[config.mk]
export PLATFORM = asap7
export DESIGN_NAME = matrix_scan
export DESIGN_NICKNAME = d
export VERILOG_FILES = /design/src/rtl/matrix_pkg.sv /design/src/rtl/slot_counter.sv /design/src/rtl/matrix_scan.sv
export SDC_FILE = /design/constraint.sdc
export NUM_CORES = 1
export LEC_CHECK = 0
export BUFFER_PORTS_ARGS = -buffer_cell BUFx2_ASAP7_75t_R
export CAP_MARGIN = 5
export CELL_PAD_IN_SITES_DETAIL_PLACEMENT = 1
export CELL_PAD_IN_SITES_GLOBAL_PLACEMENT = 1
export CORE_UTILIZATION = 43
export CORNER = TC
export CTS_BUF_LIST = BUFx16f_ASAP7_75t_R
export CTS_CLUSTER_SIZE = 28
export DETAILED_ROUTE_END_ITERATION = 16
export GPL_TIMING_DRIVEN = 0
export PLACE_DENSITY_LB_ADDON = 0.08
export SLEW_MARGIN = 20
export SYNTH_ARGS = -nofsm -noshare
export SYNTH_HDL_FRONTEND = slang
export SYNTH_SLANG_ARGS = --single-unit
[constraint.sdc]
# times in ps, capacitances in fF
create_clock -name clk -period 375 [get_ports clk]
set_clock_uncertainty 20 [all_clocks]
set_input_delay 18.75 -clock clk [delete_from_list [all_inputs] [get_ports clk]]
set_output_delay 18.75 -clock clk [all_outputs]
set_load 2 [all_outputs]
[src/rtl/matrix_pkg.sv]
// Shared constants and types for the 8x8 LED matrix scan driver.
package matrix_pkg;

  localparam int MATRIX_ROWS   = 8;
  localparam int MATRIX_COLS   = 8;
  localparam int DEFAULT_DIV   = 6250;
  localparam int DEFAULT_BLANK = 16;

  typedef enum logic {
    BLANK = 1'b0,
    SHOW  = 1'b1
  } scan_phase_t;

endpackage

[src/rtl/slot_counter.sv]
// Row-slot prescaler: counts clocks within a row slot and advances the row index on wrap.
module slot_counter #(
  parameter int DIV   = matrix_pkg::DEFAULT_DIV,
  parameter int BLANK = matrix_pkg::DEFAULT_BLANK,
  localparam int CW   = (DIV > 1) ? $clog2(DIV) : 1
) (
  input  logic          clk,
  input  logic          reset,
  output logic [CW-1:0] o_cnt,
  output logic [2:0]    o_row_idx,
  output logic          o_wrap,
  output logic          o_blank_end
);

  logic [CW-1:0] r_cnt;
  logic [2:0]    r_rowIdx;
  logic          w_wrap;
  logic          w_blankEnd;

  // Strobes flag the upcoming edge so the top can compute next state without a pipeline stage.
  assign w_wrap     = (r_cnt == CW'(DIV - 1));
  assign w_blankEnd = (r_cnt == CW'(BLANK - 1));

  always_ff @(posedge clk or posedge reset) begin
    if (reset) begin
      r_cnt    <= '0;
      r_rowIdx <= 3'd0;
    end else if (w_wrap) begin
      r_cnt    <= '0;
      r_rowIdx <= r_rowIdx + 3'd1;
    end else begin
      r_cnt <= r_cnt + 1'b1;
    end
  end

  assign o_cnt       = r_cnt;
  assign o_row_idx   = r_rowIdx;
  assign o_wrap      = w_wrap;
  assign o_blank_end = w_blankEnd;

endmodule

[src/rtl/matrix_scan.sv]
// Row-multiplexed 8x8 LED matrix driver with per-frame shadow capture and
// a blanking gap at the start of every row slot.
module matrix_scan
  import matrix_pkg::*;
#(
  parameter int DIV            = DEFAULT_DIV,
  parameter int BLANK          = DEFAULT_BLANK,
  parameter bit ROW_ACTIVE_LOW = 1'b0,
  parameter bit COL_ACTIVE_LOW = 1'b1
) (
  input  logic       clk,
  input  logic       reset,
  input  logic [7:0] data0,
  input  logic [7:0] data1,
  input  logic [7:0] data2,
  input  logic [7:0] data3,
  input  logic [7:0] data4,
  input  logic [7:0] data5,
  input  logic [7:0] data6,
  input  logic [7:0] data7,
  output logic [7:0] row,
  output logic [7:0] col,
  output logic       frame_tick
);

  localparam int CW = (DIV > 1) ? $clog2(DIV) : 1;
  localparam logic [MATRIX_ROWS-1:0] ROW_POL = {MATRIX_ROWS{ROW_ACTIVE_LOW}};
  localparam logic [MATRIX_COLS-1:0] COL_POL = {MATRIX_COLS{COL_ACTIVE_LOW}};

  logic [CW-1:0]          w_cnt;
  logic [2:0]             w_rowIdx;
  logic                   w_wrap;
  logic                   w_blankEnd;
  logic [2:0]             w_rowNext;
  logic                   w_capture;
  logic [MATRIX_COLS-1:0] w_data       [MATRIX_ROWS];
  logic [MATRIX_COLS-1:0] w_shadowNext [MATRIX_ROWS];
  logic [MATRIX_ROWS-1:0] w_rowLogic;
  logic [MATRIX_COLS-1:0] w_colLogic;

  matrix_pkg::scan_phase_t r_phase;
  matrix_pkg::scan_phase_t w_phaseNext;
  logic [MATRIX_COLS-1:0]  r_shadow [MATRIX_ROWS];
  logic [MATRIX_ROWS-1:0]  r_row;
  logic [MATRIX_COLS-1:0]  r_col;
  logic                    r_frameTick;

  slot_counter #(
    .DIV   (DIV),
    .BLANK (BLANK)
  ) u_slot_counter (
    .clk         (clk),
    .reset       (reset),
    .o_cnt       (w_cnt),
    .o_row_idx   (w_rowIdx),
    .o_wrap      (w_wrap),
    .o_blank_end (w_blankEnd)
  );

  assign w_data[0] = data0;
  assign w_data[1] = data1;
  assign w_data[2] = data2;
  assign w_data[3] = data3;
  assign w_data[4] = data4;
  assign w_data[5] = data5;
  assign w_data[6] = data6;
  assign w_data[7] = data7;

  // Outputs are derived from next state so they line up with phase/row in the same cycle.
  always_comb begin
    w_phaseNext = r_phase;
    if (w_blankEnd) begin
      w_phaseNext = matrix_pkg::SHOW;
    end else if (w_wrap) begin
      w_phaseNext = matrix_pkg::BLANK;
    end
    w_rowNext = w_wrap ? (w_rowIdx + 3'd1) : w_rowIdx;
    w_capture = w_blankEnd && (w_rowIdx == 3'd0);
    for (int i = 0; i < MATRIX_ROWS; i++) begin
      w_shadowNext[i] = w_capture ? w_data[i] : r_shadow[i];
    end
    w_rowLogic = '0;
    w_colLogic = '0;
    if (w_phaseNext == matrix_pkg::SHOW) begin
      w_rowLogic = MATRIX_ROWS'(1) << w_rowNext;
      w_colLogic = w_shadowNext[w_rowNext];
    end
  end

  always_ff @(posedge clk or posedge reset) begin
    if (reset) begin
      r_phase     <= matrix_pkg::BLANK;
      r_row       <= ROW_POL;
      r_col       <= COL_POL;
      r_frameTick <= 1'b0;
      for (int i = 0; i < MATRIX_ROWS; i++) begin
        r_shadow[i] <= '0;
      end
    end else begin
      r_phase     <= w_phaseNext;
      r_row       <= w_rowLogic ^ ROW_POL;
      r_col       <= w_colLogic ^ COL_POL;
      r_frameTick <= w_capture;
      for (int i = 0; i < MATRIX_ROWS; i++) begin
        r_shadow[i] <= w_shadowNext[i];
      end
    end
  end

  assign row        = r_row;
  assign col        = r_col;
  assign frame_tick = r_frameTick;

endmodule

[Yosys cells after proc, flatten, opt, wreduce, memory -nomap -nowiden]
Cells that the tools add are included.
Operators by class
  magnitude comparators: 1
  shift operators: 1
  $add $sub $neg: 2
  muxes and demuxes: 17
  reduce and logical (&&, ||, !) cells: 2
  equality and inequality tests: 2
  bitwise operators: 2
Operators with widths (count)
  8-bit two-way mux: 12
  8-bit binary-select mux with 3-bit select: 1
  13-bit by 1-bit adder with 13-bit output, second input constant: 1
  13-bit equality test, second input constant: 1
  13-bit by 4-bit equality test with 1-bit output, second input constant: 1
  13-bit two-way mux: 1
  8-bit inverter: 1
  1-bit by 3-bit << shifter with 8-bit output, first input constant: 1
  4-bit greater-or-equal comparator, second input constant: 1
  3-bit inverter with 4-bit output: 1
  3-bit by 1-bit adder with 3-bit output, second input constant: 1
  3-bit zero test: 1
  3-bit two-way mux: 1
  1-bit two-way mux: 2
  1-bit logical AND: 1
Storage, ports and cells
  bits in registers: 98
  logic and storage cells: 41
  output and inout bits: 17
  input bits: 66

[Longest topological paths before layout]
Gate-level depths: netlist of run 1.
  depth in word-level cells: 8
  mapped depth: 10
  depth with buffers taken out: 8

[Hierarchy]
From an unflattened synthesis of run 1, not the netlist that was laid out.
Second synthesis, totals
  cell total of the unflattened synthesis: 518
  area total of the unflattened synthesis: 75.437 sq um
By module, submodules not included
  matrix_scan: cells an instance 439, sequential area each 31.085 sq um, area an instance 63.773 sq um, times used 1
  slot_counter: cells an instance 79, sequential area each 6.065 sq um, area an instance 11.664 sq um, times used 1

[Worst setup path after synthesis of run 1]
OpenSTA, ideal clock, no wires.
  path type: register to register
  from: register u_slot_counter.r_cnt[0], in the netlist u_slot_counter.o_cnt[0]
  to: register r_col[0], in the netlist col[0]
  path buffers: 1
  setup slack: -22.8 ps
  cell stages (with the launch flop): 10
  data arrival time: 349.5 ps
  library setup time: 28.3 ps
  required time: 326.7 ps
  period minus slack after synthesis: 397.8 ps
  path through: DFFASRHQNx1 -> OR4x1 -> OR4x1 -> OR3x2 -> XNOR2x1 -> INVx2 -> BUFx6f -> NAND2x2 -> OA221x2 -> OAI21x1
Between the ends
  cells in the longest elaborated chain, start to end: 8
  elaborated cells between the ends (all ways): 20
  classes of those cells: eq/ne: 2; mux: 15; bitwise: 2; reduce/logical: 1
RTL lines
  from (decl): RTL line slot_counter.sv:15  | logic [CW-1:0] r_cnt;
  from (signal assigned): RTL line slot_counter.sv:32  | r_cnt <= r_cnt + 1'b1;
  13-bit equality test: RTL line slot_counter.sv:21  | assign w_wrap = (r_cnt == CW'(DIV - 1));
  3-bit two-way mux: RTL line matrix_scan.sv:77  | w_rowNext = w_wrap ? (w_rowIdx + 3'd1) : w_rowIdx;
  net w_rowNext[1]: RTL line matrix_scan.sv:34  | logic [2:0] w_rowNext;
  3-bit inverter with 4-bit output (not written as such): RTL line matrix_scan.sv:86  | w_colLogic = w_shadowNext[w_rowNext];
  8-bit binary-select mux with 3-bit select: RTL line matrix_scan.sv:86
  8-bit two-way mux (not written as such) (2 in a row): RTL line matrix_scan.sv:86
  8-bit two-way mux: RTL line matrix_scan.sv:84  | if (w_phaseNext == matrix_pkg::SHOW) begin
  8-bit inverter (no source line)
  to (signal assigned): RTL line matrix_scan.sv:102  | r_col <= w_colLogic ^ COL_POL;
  to (decl): RTL line matrix_scan.sv:45  | logic [MATRIX_COLS-1:0] r_col;
The timed path passes the listed nets, and every way through them passes these cells. The select of a mux whose other input is x is not followed.

[Final worst setup path of run 1]
  from: register u_slot_counter.r_cnt[0], in the netlist u_slot_counter.o_cnt[0]
  to: register r_col[7], in the netlist col[7]
Same word-level chain as after synthesis.

==> reports/metrics.yaml, run 1 <==
timing:
  worst_slew_pin_slew_ps: 95.0
  fin_crit_sh_pct: 106
  setup_tns_ps: -154
  grt_setup_unrepaired: "yes"
  setup_viol: 8
  slew_headroom_pct: 70.3
  finalWorstSetupSlack_ps: -22.9
  final_max_slew_viol_count: 0
  fmax_ghz: 2.51
  final_hold_viol_count: 0
  whs_ps: 3.96
  fin_crit_ps: 398
routing:
  drc: 0
  m2_length_um: 757
  wl_um: 2030
  wl_per_cell_um: 2.28
  vias: 6115
  drtAntennaViolNets: 0
  initialDrtViolationCount: 155
  dr_wl_m4_um: 183
  viasPerCell: 6.88
  dr_wl_m3_um: 1030
  drtPass1Iterations: 4
worst_setup_path:
  critPathCaptureType: "register"
  slowest_stage: "DFFASRHQNx1"
  arrival_ps: 404
  max_stage_delay_ps: 70
  cp_max_fo: 7
  crit_top_cell: "OR4x1"
  crit_chain: "OR4x1, OR4x1, OR3x2, XNOR2x1, INVx2, BUFx6f, NAND2x2, OA221x2, OAI21x1"
  cp_top_family: "simple AND/OR/NAND/NOR gates"
  startpoint_type: "register"
  path_class: "reg -> reg"
  cp.buffers_inverters: 2
  worstPathRequired_ps: 381
floorplanning:
  die_height_um: 15.0
  die-area_um2: 226
  core_area_um2: 164
  pin_count: 83
  rows: 47
  initial_utilization_pct: 44.4
  die_x_um: 15.0
grt:
  grt.overflow.total: 0
  grt_pass1_wl_um: 3170
  grt_max_degree: 44
  grt_pass1_vias: 5970
  grt_usage_pct: 11.2
pwr:
  combPwrFrac_pct: 13.5
  clkPwrFrac_pct: 47.7
  p_seq_share_pct: 38.8
  powerDensity_mw_per_mm2: 6220
  intPower_mw: 0.460
  p_leak_nw: 79.0
  switching_power_mw: 0.174
  swShare_pct: 27.5
  irDropWorstVdd_v: 0.00265
finish:
  nNetsFinal: 856
  final_area_um2: 102
  fillCellCount: 1228
  drive_above_1_share_pct: 44.2
  syn_to_final_growth_pct: 39.8
  n_antenna_cell: 0
  finish.utilization_pct: 62.0
flow_run:
  drv_cap: 0
clock_network:
  cts_root_buf: "BUFx16f"
  cts_buffers: 9
  clock-sinks: 98
  h-tree-depth: 3
  cts_tree: "done"
  clkLatencyLatePin_ps: 49
  clkTransAtPathRegs_ps: 13
  clock_path_buffers: 2
synthesis:
  yosys-top-cells-area: "DFFASRHQNx1, AO21x1, AOI21x1"
  yosysSeqAreaShare_pct: 50.9
  ys_seq_elements: 98
  yosys_warnings: 1
  synth_area_um2: 73.0
  synthDistinctLibCells: 32
  syn_inst: 450
  synth_top_area_share_pct: 50.9
  syn_avg_cell_area_um2: 0.162
  synth_top_cell_by_area: "DFFASRHQNx1"
placed_design:
  place_hpwl_um: 1340
  port_buffers: 82
  placed_area_um2: 86.7
  place_congestion: 0.543
  post-place-ws_ps: -53.9
min_path:
  min_path_type: "in -> reg"
outcome:
  violations: "setup timing"
  status: "finished with violations"
-- flip-flops by register name, summed over array words and instances (netlist names) --
signal / cells
r_shadow: 64
u_slot_counter.o_cnt: 13
col: 8
row: 8
u_slot_counter.o_row_idx: 3
frame_tick: 1
r_phase: 1
-- worst register-to-register path, stage delays in order, from the launching register on --
cell and delay (ps):
DFFASRHQNx1 70, OR4x1 42, OR4x1 44, OR3x2 49, XNOR2x1 33, INVx2 16, BUFx6f 22, NAND2x2 20
OA221x2 49, OAI21x1 10
-- area by class of cell --
class,count,area (µm²),share of cell area (%)
Sequential cell,98,37.1,36.4
Multi-Input combinational cell,287,31.7,31.0
Timing Repair Buffer,233,18.1,17.8
Tie cell,98,4.29,4.20
Buffer,35,3.28,3.22
Clock buffer,9,2.89,2.83
Tap cell,94,2.74,2.69
Inverter,28,1.33,1.30
Clock inverter,7,0.554,0.543
-- through the flow --
stage | power [mW] | instances
6_report | 0.635 | 889
5_1_grt | 0.651 | 889
4_1_cts | 0.635 | 887
3_5_place_dp | 0.313 | 725
3_3_place_gp | 0.310 | 723
2_1_floorplan | 0.291 | 547
-- path summary, 6_finish.rpt --
| path | from | to | slack [ps] | cells after the start |
|---|---|---|---|---|
| max | u_slot_counter.o_cnt[0] | col[7] | -23 | 9 |
| min | data0[4] | r_shadow[60] | 4 | 4 |
| max reg2reg | u_slot_counter.o_cnt[0] | col[7] | -23 | 9 |
| min reg2reg | r_shadow[60] | r_shadow[60] | 41 | 1 |
| max in group asynchronous | reset | col[2] | 231 | 7 |
| min in group asynchronous | reset | col[4] | 5 | 5 |
-- power by group through the flow --
stage / logic (mW) / clock network, mW / registers, mW
floorplan: 0.0410 / 0 / 0.250
global placement: 0.0596 / 0 / 0.251
detailed placement: 0.0630 / 0 / 0.250
CTS: 0.0846 / 0.304 / 0.246
global route: 0.0903 / 0.314 / 0.246
finish: 0.0859 / 0.303 / 0.246
-- cells in the mapped netlist, drive strengths merged --
master and instances:
AND2 8, AND3 12, AND4 12, AND5 2, AO21 56, AO221 28
AO32 7, AOI21 40, AOI211 5, AOI221 1, BUF 36, DFFASRHQN 98
INV 28, NAND2 6, NOR2 26, NOR3 1, OA21 24, OA211 1
OA221 7, OAI21 11, OR2 11, OR3 13, OR4 6, TIEHI 1
XNOR2 3, XOR2 7
-- metal layers --
| layer | share of wire [%] | GRT usage (%) |
|---|---|---|
| M2 | 37 | 25.3 |
| M3 | 51 | 23.5 |
| M4 | 9.0 | 2.51 |
| M5 | 2.8 | 3.09 |
| M6 | 0 | 0 |
| M7 | 0 | 0 |
-- cell families (layout without fill, tap and decap cells) --
group	after synthesis	in the layout	synth area share (%)
buf+inv	64	312	5.64
flops	98	98	50.9
simple gates	97	97	12.4
compound gates	180	180	28.8
xor+xnor	10	10	2.22
other cells	1	98	0.0600
-- cell usage in the layout (no fill, tap or decap) --
master / n
BUFx4f: 2
AOI21x1: 40
XNOR2x1: 1
AO32x1: 7
BUFx24: 1
TIEHIx1: 98
AND5x1: 2
OR3x1: 12
BUFx16f: 10
BUFx12f: 1
BUFx3: 36
OA221x2: 7
OR4x1: 6
INVx4: 2
AND2x2: 8
OR2x2: 11
INVx6: 1
NOR2x1: 26
AOI211x1: 5
OR3x2: 1
OA211x2: 1
BUFx2: 221
AOI221x1: 1
AND4x1: 12
XOR2x2: 7
XNOR2x2: 2
BUFx6f: 6
OA21x2: 24
DFFASRHQNx1: 98
AO221x1: 28
NAND2x2: 2
AND3x1: 12
NOR3x1: 1
OAI21x1: 11
NAND2x1: 4
INVx1: 24
INVx3: 2
AO21x1: 56
INVx2: 5
INVx5: 1
-- what timing repair did --
action / in CTS / in global routing
gates resized for setup: 9 / 13
hold buffers: 122 / 0
pin swaps: 9 / 10
setup endpoints to repair: 48 / 47
hold endpoints to repair: 84 / 0
setup buffers: 25 / 3
(Power assumes the default switching activity.)
==> run 2: changes to the inputs <==
BUFFER_PORTS_ARGS = unset   (was -buffer_cell BUFx2_ASAP7_75t_R)
CORE_UTILIZATION = 47   (was 43)
DONT_BUFFER_PORTS = 1   (was unset)
MAX_ROUTING_LAYER = M5   (was unset)
==> reports/metrics.yaml, run 2 (same netlist as run 1, synthesis figures left out) <==
finish:
  fillCellCount: 1123  # was 1228
  layout_commonest_cell: "BUFx2"  # unchanged
  n_antenna_cell: 0  # unchanged
  syn_to_final_growth_pct: 38.0  # was 39.8%
  instances_no_fill: 866  # was 889
  final_area_um2: 101  # was 102 µm²
  final_cell_mix: "BUFx2, DFFASRHQNx1, TIEHIx1, AO21x1, AOI21x1"  # unchanged
  largest_reg_flops: 64  # unchanged
  nNetsFinal: 838  # was 856
  regMostFlops: "r_shadow"  # unchanged
  drive_above_1_share_pct: 42.9  # was 44.2%
  finish.utilization_pct: 66.7  # was 62.0%
worst_setup_path:
  r2r_cells: 9  # unchanged
  arrival_ps: 412  # was 404 ps
  r2r_end: "col[3]"  # was col[7]
  startpoint_type: "register"  # unchanged
  cp_max_fo: 10  # was 7
  crit_chain: "OR4x1, OR4x1, BUFx3, OAI21x1, NAND2x2, BUFx3, OR3x1, AO32x1, OAI21x1"  # was OR4x1, OR4x1, OR3x2, XNOR2x1, INVx2, BUFx6f, NAND2x2, OA221x2, OAI21x1
  worstPathRequired_ps: 382  # was 381 ps
  cp.buffers_inverters: 2  # unchanged
  cp_top_family: "simple AND/OR/NAND/NOR gates"  # unchanged
  path_class: "reg -> reg"  # unchanged
  critPathCaptureType: "register"  # unchanged
  r2r_slack_ps: -30  # was -23 ps
  max_stage_delay_ps: 74  # was 70 ps
  slowest_stage: "DFFASRHQNx1"  # unchanged
  crit-reg2reg-launch: "u_slot_counter.o_cnt[0]"  # unchanged
routing:
  viasPerCell: 7.12  # was 6.88
  vias: 6168  # was 6115
  drc: 0  # unchanged
  drtAntennaViolNets: 0  # unchanged
  initialDrtViolationCount: 164  # was 155
  wl_um: 2110  # was 2030 µm
  drtPass1Iterations: 4  # unchanged
  wl_per_cell_um: 2.43  # was 2.28 µm
min_path:
  min_path_type: "in -> reg"  # unchanged
  min-delay-start: "data4[2]"  # was data0[4]
  hold_depth: 4  # unchanged
  worst_hold_path.endpoint: "col[2]"  # was r_shadow[60]
outcome:
  status: "finished with violations"  # unchanged
  violations: "setup timing"  # unchanged
floorplanning:
  pin_count: 83  # unchanged
  rows: 45  # was 47
  die-area_um2: 209  # was 226 µm²
  initial_utilization_pct: 48.3  # was 44.4%
  core_area_um2: 151  # was 164 µm²
  die_x_um: 14.5  # was 15.0 µm
  die_height_um: 14.5  # was 15.0 µm
timing:
  final_hold_viol_count: 0  # unchanged
  worst_slew_pin_slew_ps: 124  # was 95.0 ps
  fmax_ghz: 2.47  # was 2.51 GHz
  slew_headroom_pct: 61.2  # was 70.3%
  finalWorstSetupSlack_ps: -30.1  # was -22.9 ps
  fin_crit_ps: 405  # was 398 ps
  setup_viol: 9  # was 8
  fin_crit_sh_pct: 108  # was 106%
  grt_setup_unrepaired: "yes"  # unchanged
  final_max_slew_viol_count: 0  # unchanged
pwr:
  powerDensity_mw_per_mm2: 6200  # was 6220 mW/mm²
  irDropWorstVdd_v: 0.00259  # was 0.00265 V
  p_leak_nw: 78.0  # was 79.0 nW
placed_design:
  port_buffers: 0  # was 82
  place_congestion: 0.610  # was 0.543
  place_hpwl_um: 1310  # was 1340 µm
  placed_cells: 639  # was 725
  placed_area_um2: 80.6  # was 86.7 µm²
clock_network:
  clkLatencyLatePin_ps: 48  # was 49 ps
  cts_tree: "done"  # unchanged
  cts_root_buf: "BUFx16f"  # unchanged
  clkTransAtPathRegs_ps: 12  # was 13 ps
  clock_path_buffers: 2  # unchanged
  h-tree-depth: 3  # unchanged
  cts_buffers: 9  # unchanged
  clock-sinks: 98  # unchanged
grt:
  grt_max_degree: 44  # unchanged
  grt_pass1_wl_um: 3070  # was 3170 µm
  grt_pass1_vias: 5581  # was 5970
  grt_usage_pct: 15.4  # was 11.2%
  grt.overflow.total: 0  # unchanged
flow_run:
  drv_cap: 0  # unchanged
==> run 2: cell count changes in the layout (fill, tap and decap cells not counted), sizes merged <==
cell and change:
BUF -18, INV -1
==> run 2: where the power goes <==
group | total [mW] | switching, mW | internal (mW)
logic | 0.0833 | 0.0386 | 0.0447
clock network | 0.294 | 0.124 | 0.170
registers | 0.246 | 0.00577 | 0.241
total | 0.624 | 0.168 | 0.456
==> run 2: area by class of cell <==
| type | instances | area (µm²) | share of cell area, % |
|---|---|---|---|
| buffer | 36 | 3.43 | 3.40 |
| tie | 98 | 4.29 | 4.26 |
| timing repair buffer | 214 | 16.8 | 16.7 |
| clock buffer | 9 | 2.89 | 2.87 |
| sequential | 98 | 37.1 | 36.9 |
| clock inverter | 6 | 0.437 | 0.435 |
| tap | 90 | 2.62 | 2.61 |
| multi-input combinational | 287 | 31.7 | 31.5 |
| inverter | 28 | 1.31 | 1.30 |
==> run 2: worst max path at each step <==
stage | start | end | slack, ps | cells after the start
after floorplan | u_slot_counter.o_cnt[0] | col[0] | -21 | 9
after CTS | u_slot_counter.o_cnt[0] | col[1] | -34 | 9
final | u_slot_counter.o_cnt[0] | col[3] | -30 | 9
after global routing | u_slot_counter.o_cnt[0] | col[7] | -35 | 9
after global placement | u_slot_counter.o_cnt[0] | col[7] | -49 | 9
after detailed placement | u_slot_counter.o_cnt[0] | col[7] | -52 | 9
==> run 2: timing repair <==
item | CTS | global route
cloned | 1 | 0
hold buffers | 137 | 49
setup buffers | 19 | 6
hold endpoints to repair | 127 | 40
pin swaps | 6 | 10
resized for setup | 10 | 15
setup endpoints to repair | 48 | 47
==> run 2: worst min-delay path: cells and delay by family <==
kind | cells | cell delay [ps]
AOI/OAI and AO/OA | 4 | 63
==> run 2: per-stage QoR <==
step / TNS, ps / worst slack (ps) / power (mW) / hold slack, ps
after CTS: -261 / -34.0 / 0.613 / -27.7
after detailed placement: -910 / -52.2 / 0.298 / -4.84
after global routing: -291 / -35.4 / 0.639 / 1.08
final: -215 / -30.1 / 0.624 / 1.31
after floorplan: -149 / -20.9 / 0.291 / 6.65
after global placement: -828 / -49.2 / 0.295 / 6.91
==> run 2: layer usage <==
| layer | routed length, µm | GRT usage, % | vias up |
|---|---|---|---|
| M6 | 0 | - | 0 |
| M3 | 1090 | 24.8 | 445 |
| M5 | 54 | 3.18 | 0 |
| M2 | 756 | 26.5 | 3497 |
| M7 | 0 | - | - |
| M4 | 206 | 3.07 | 55 |
| M1 | - | - | 2171 |
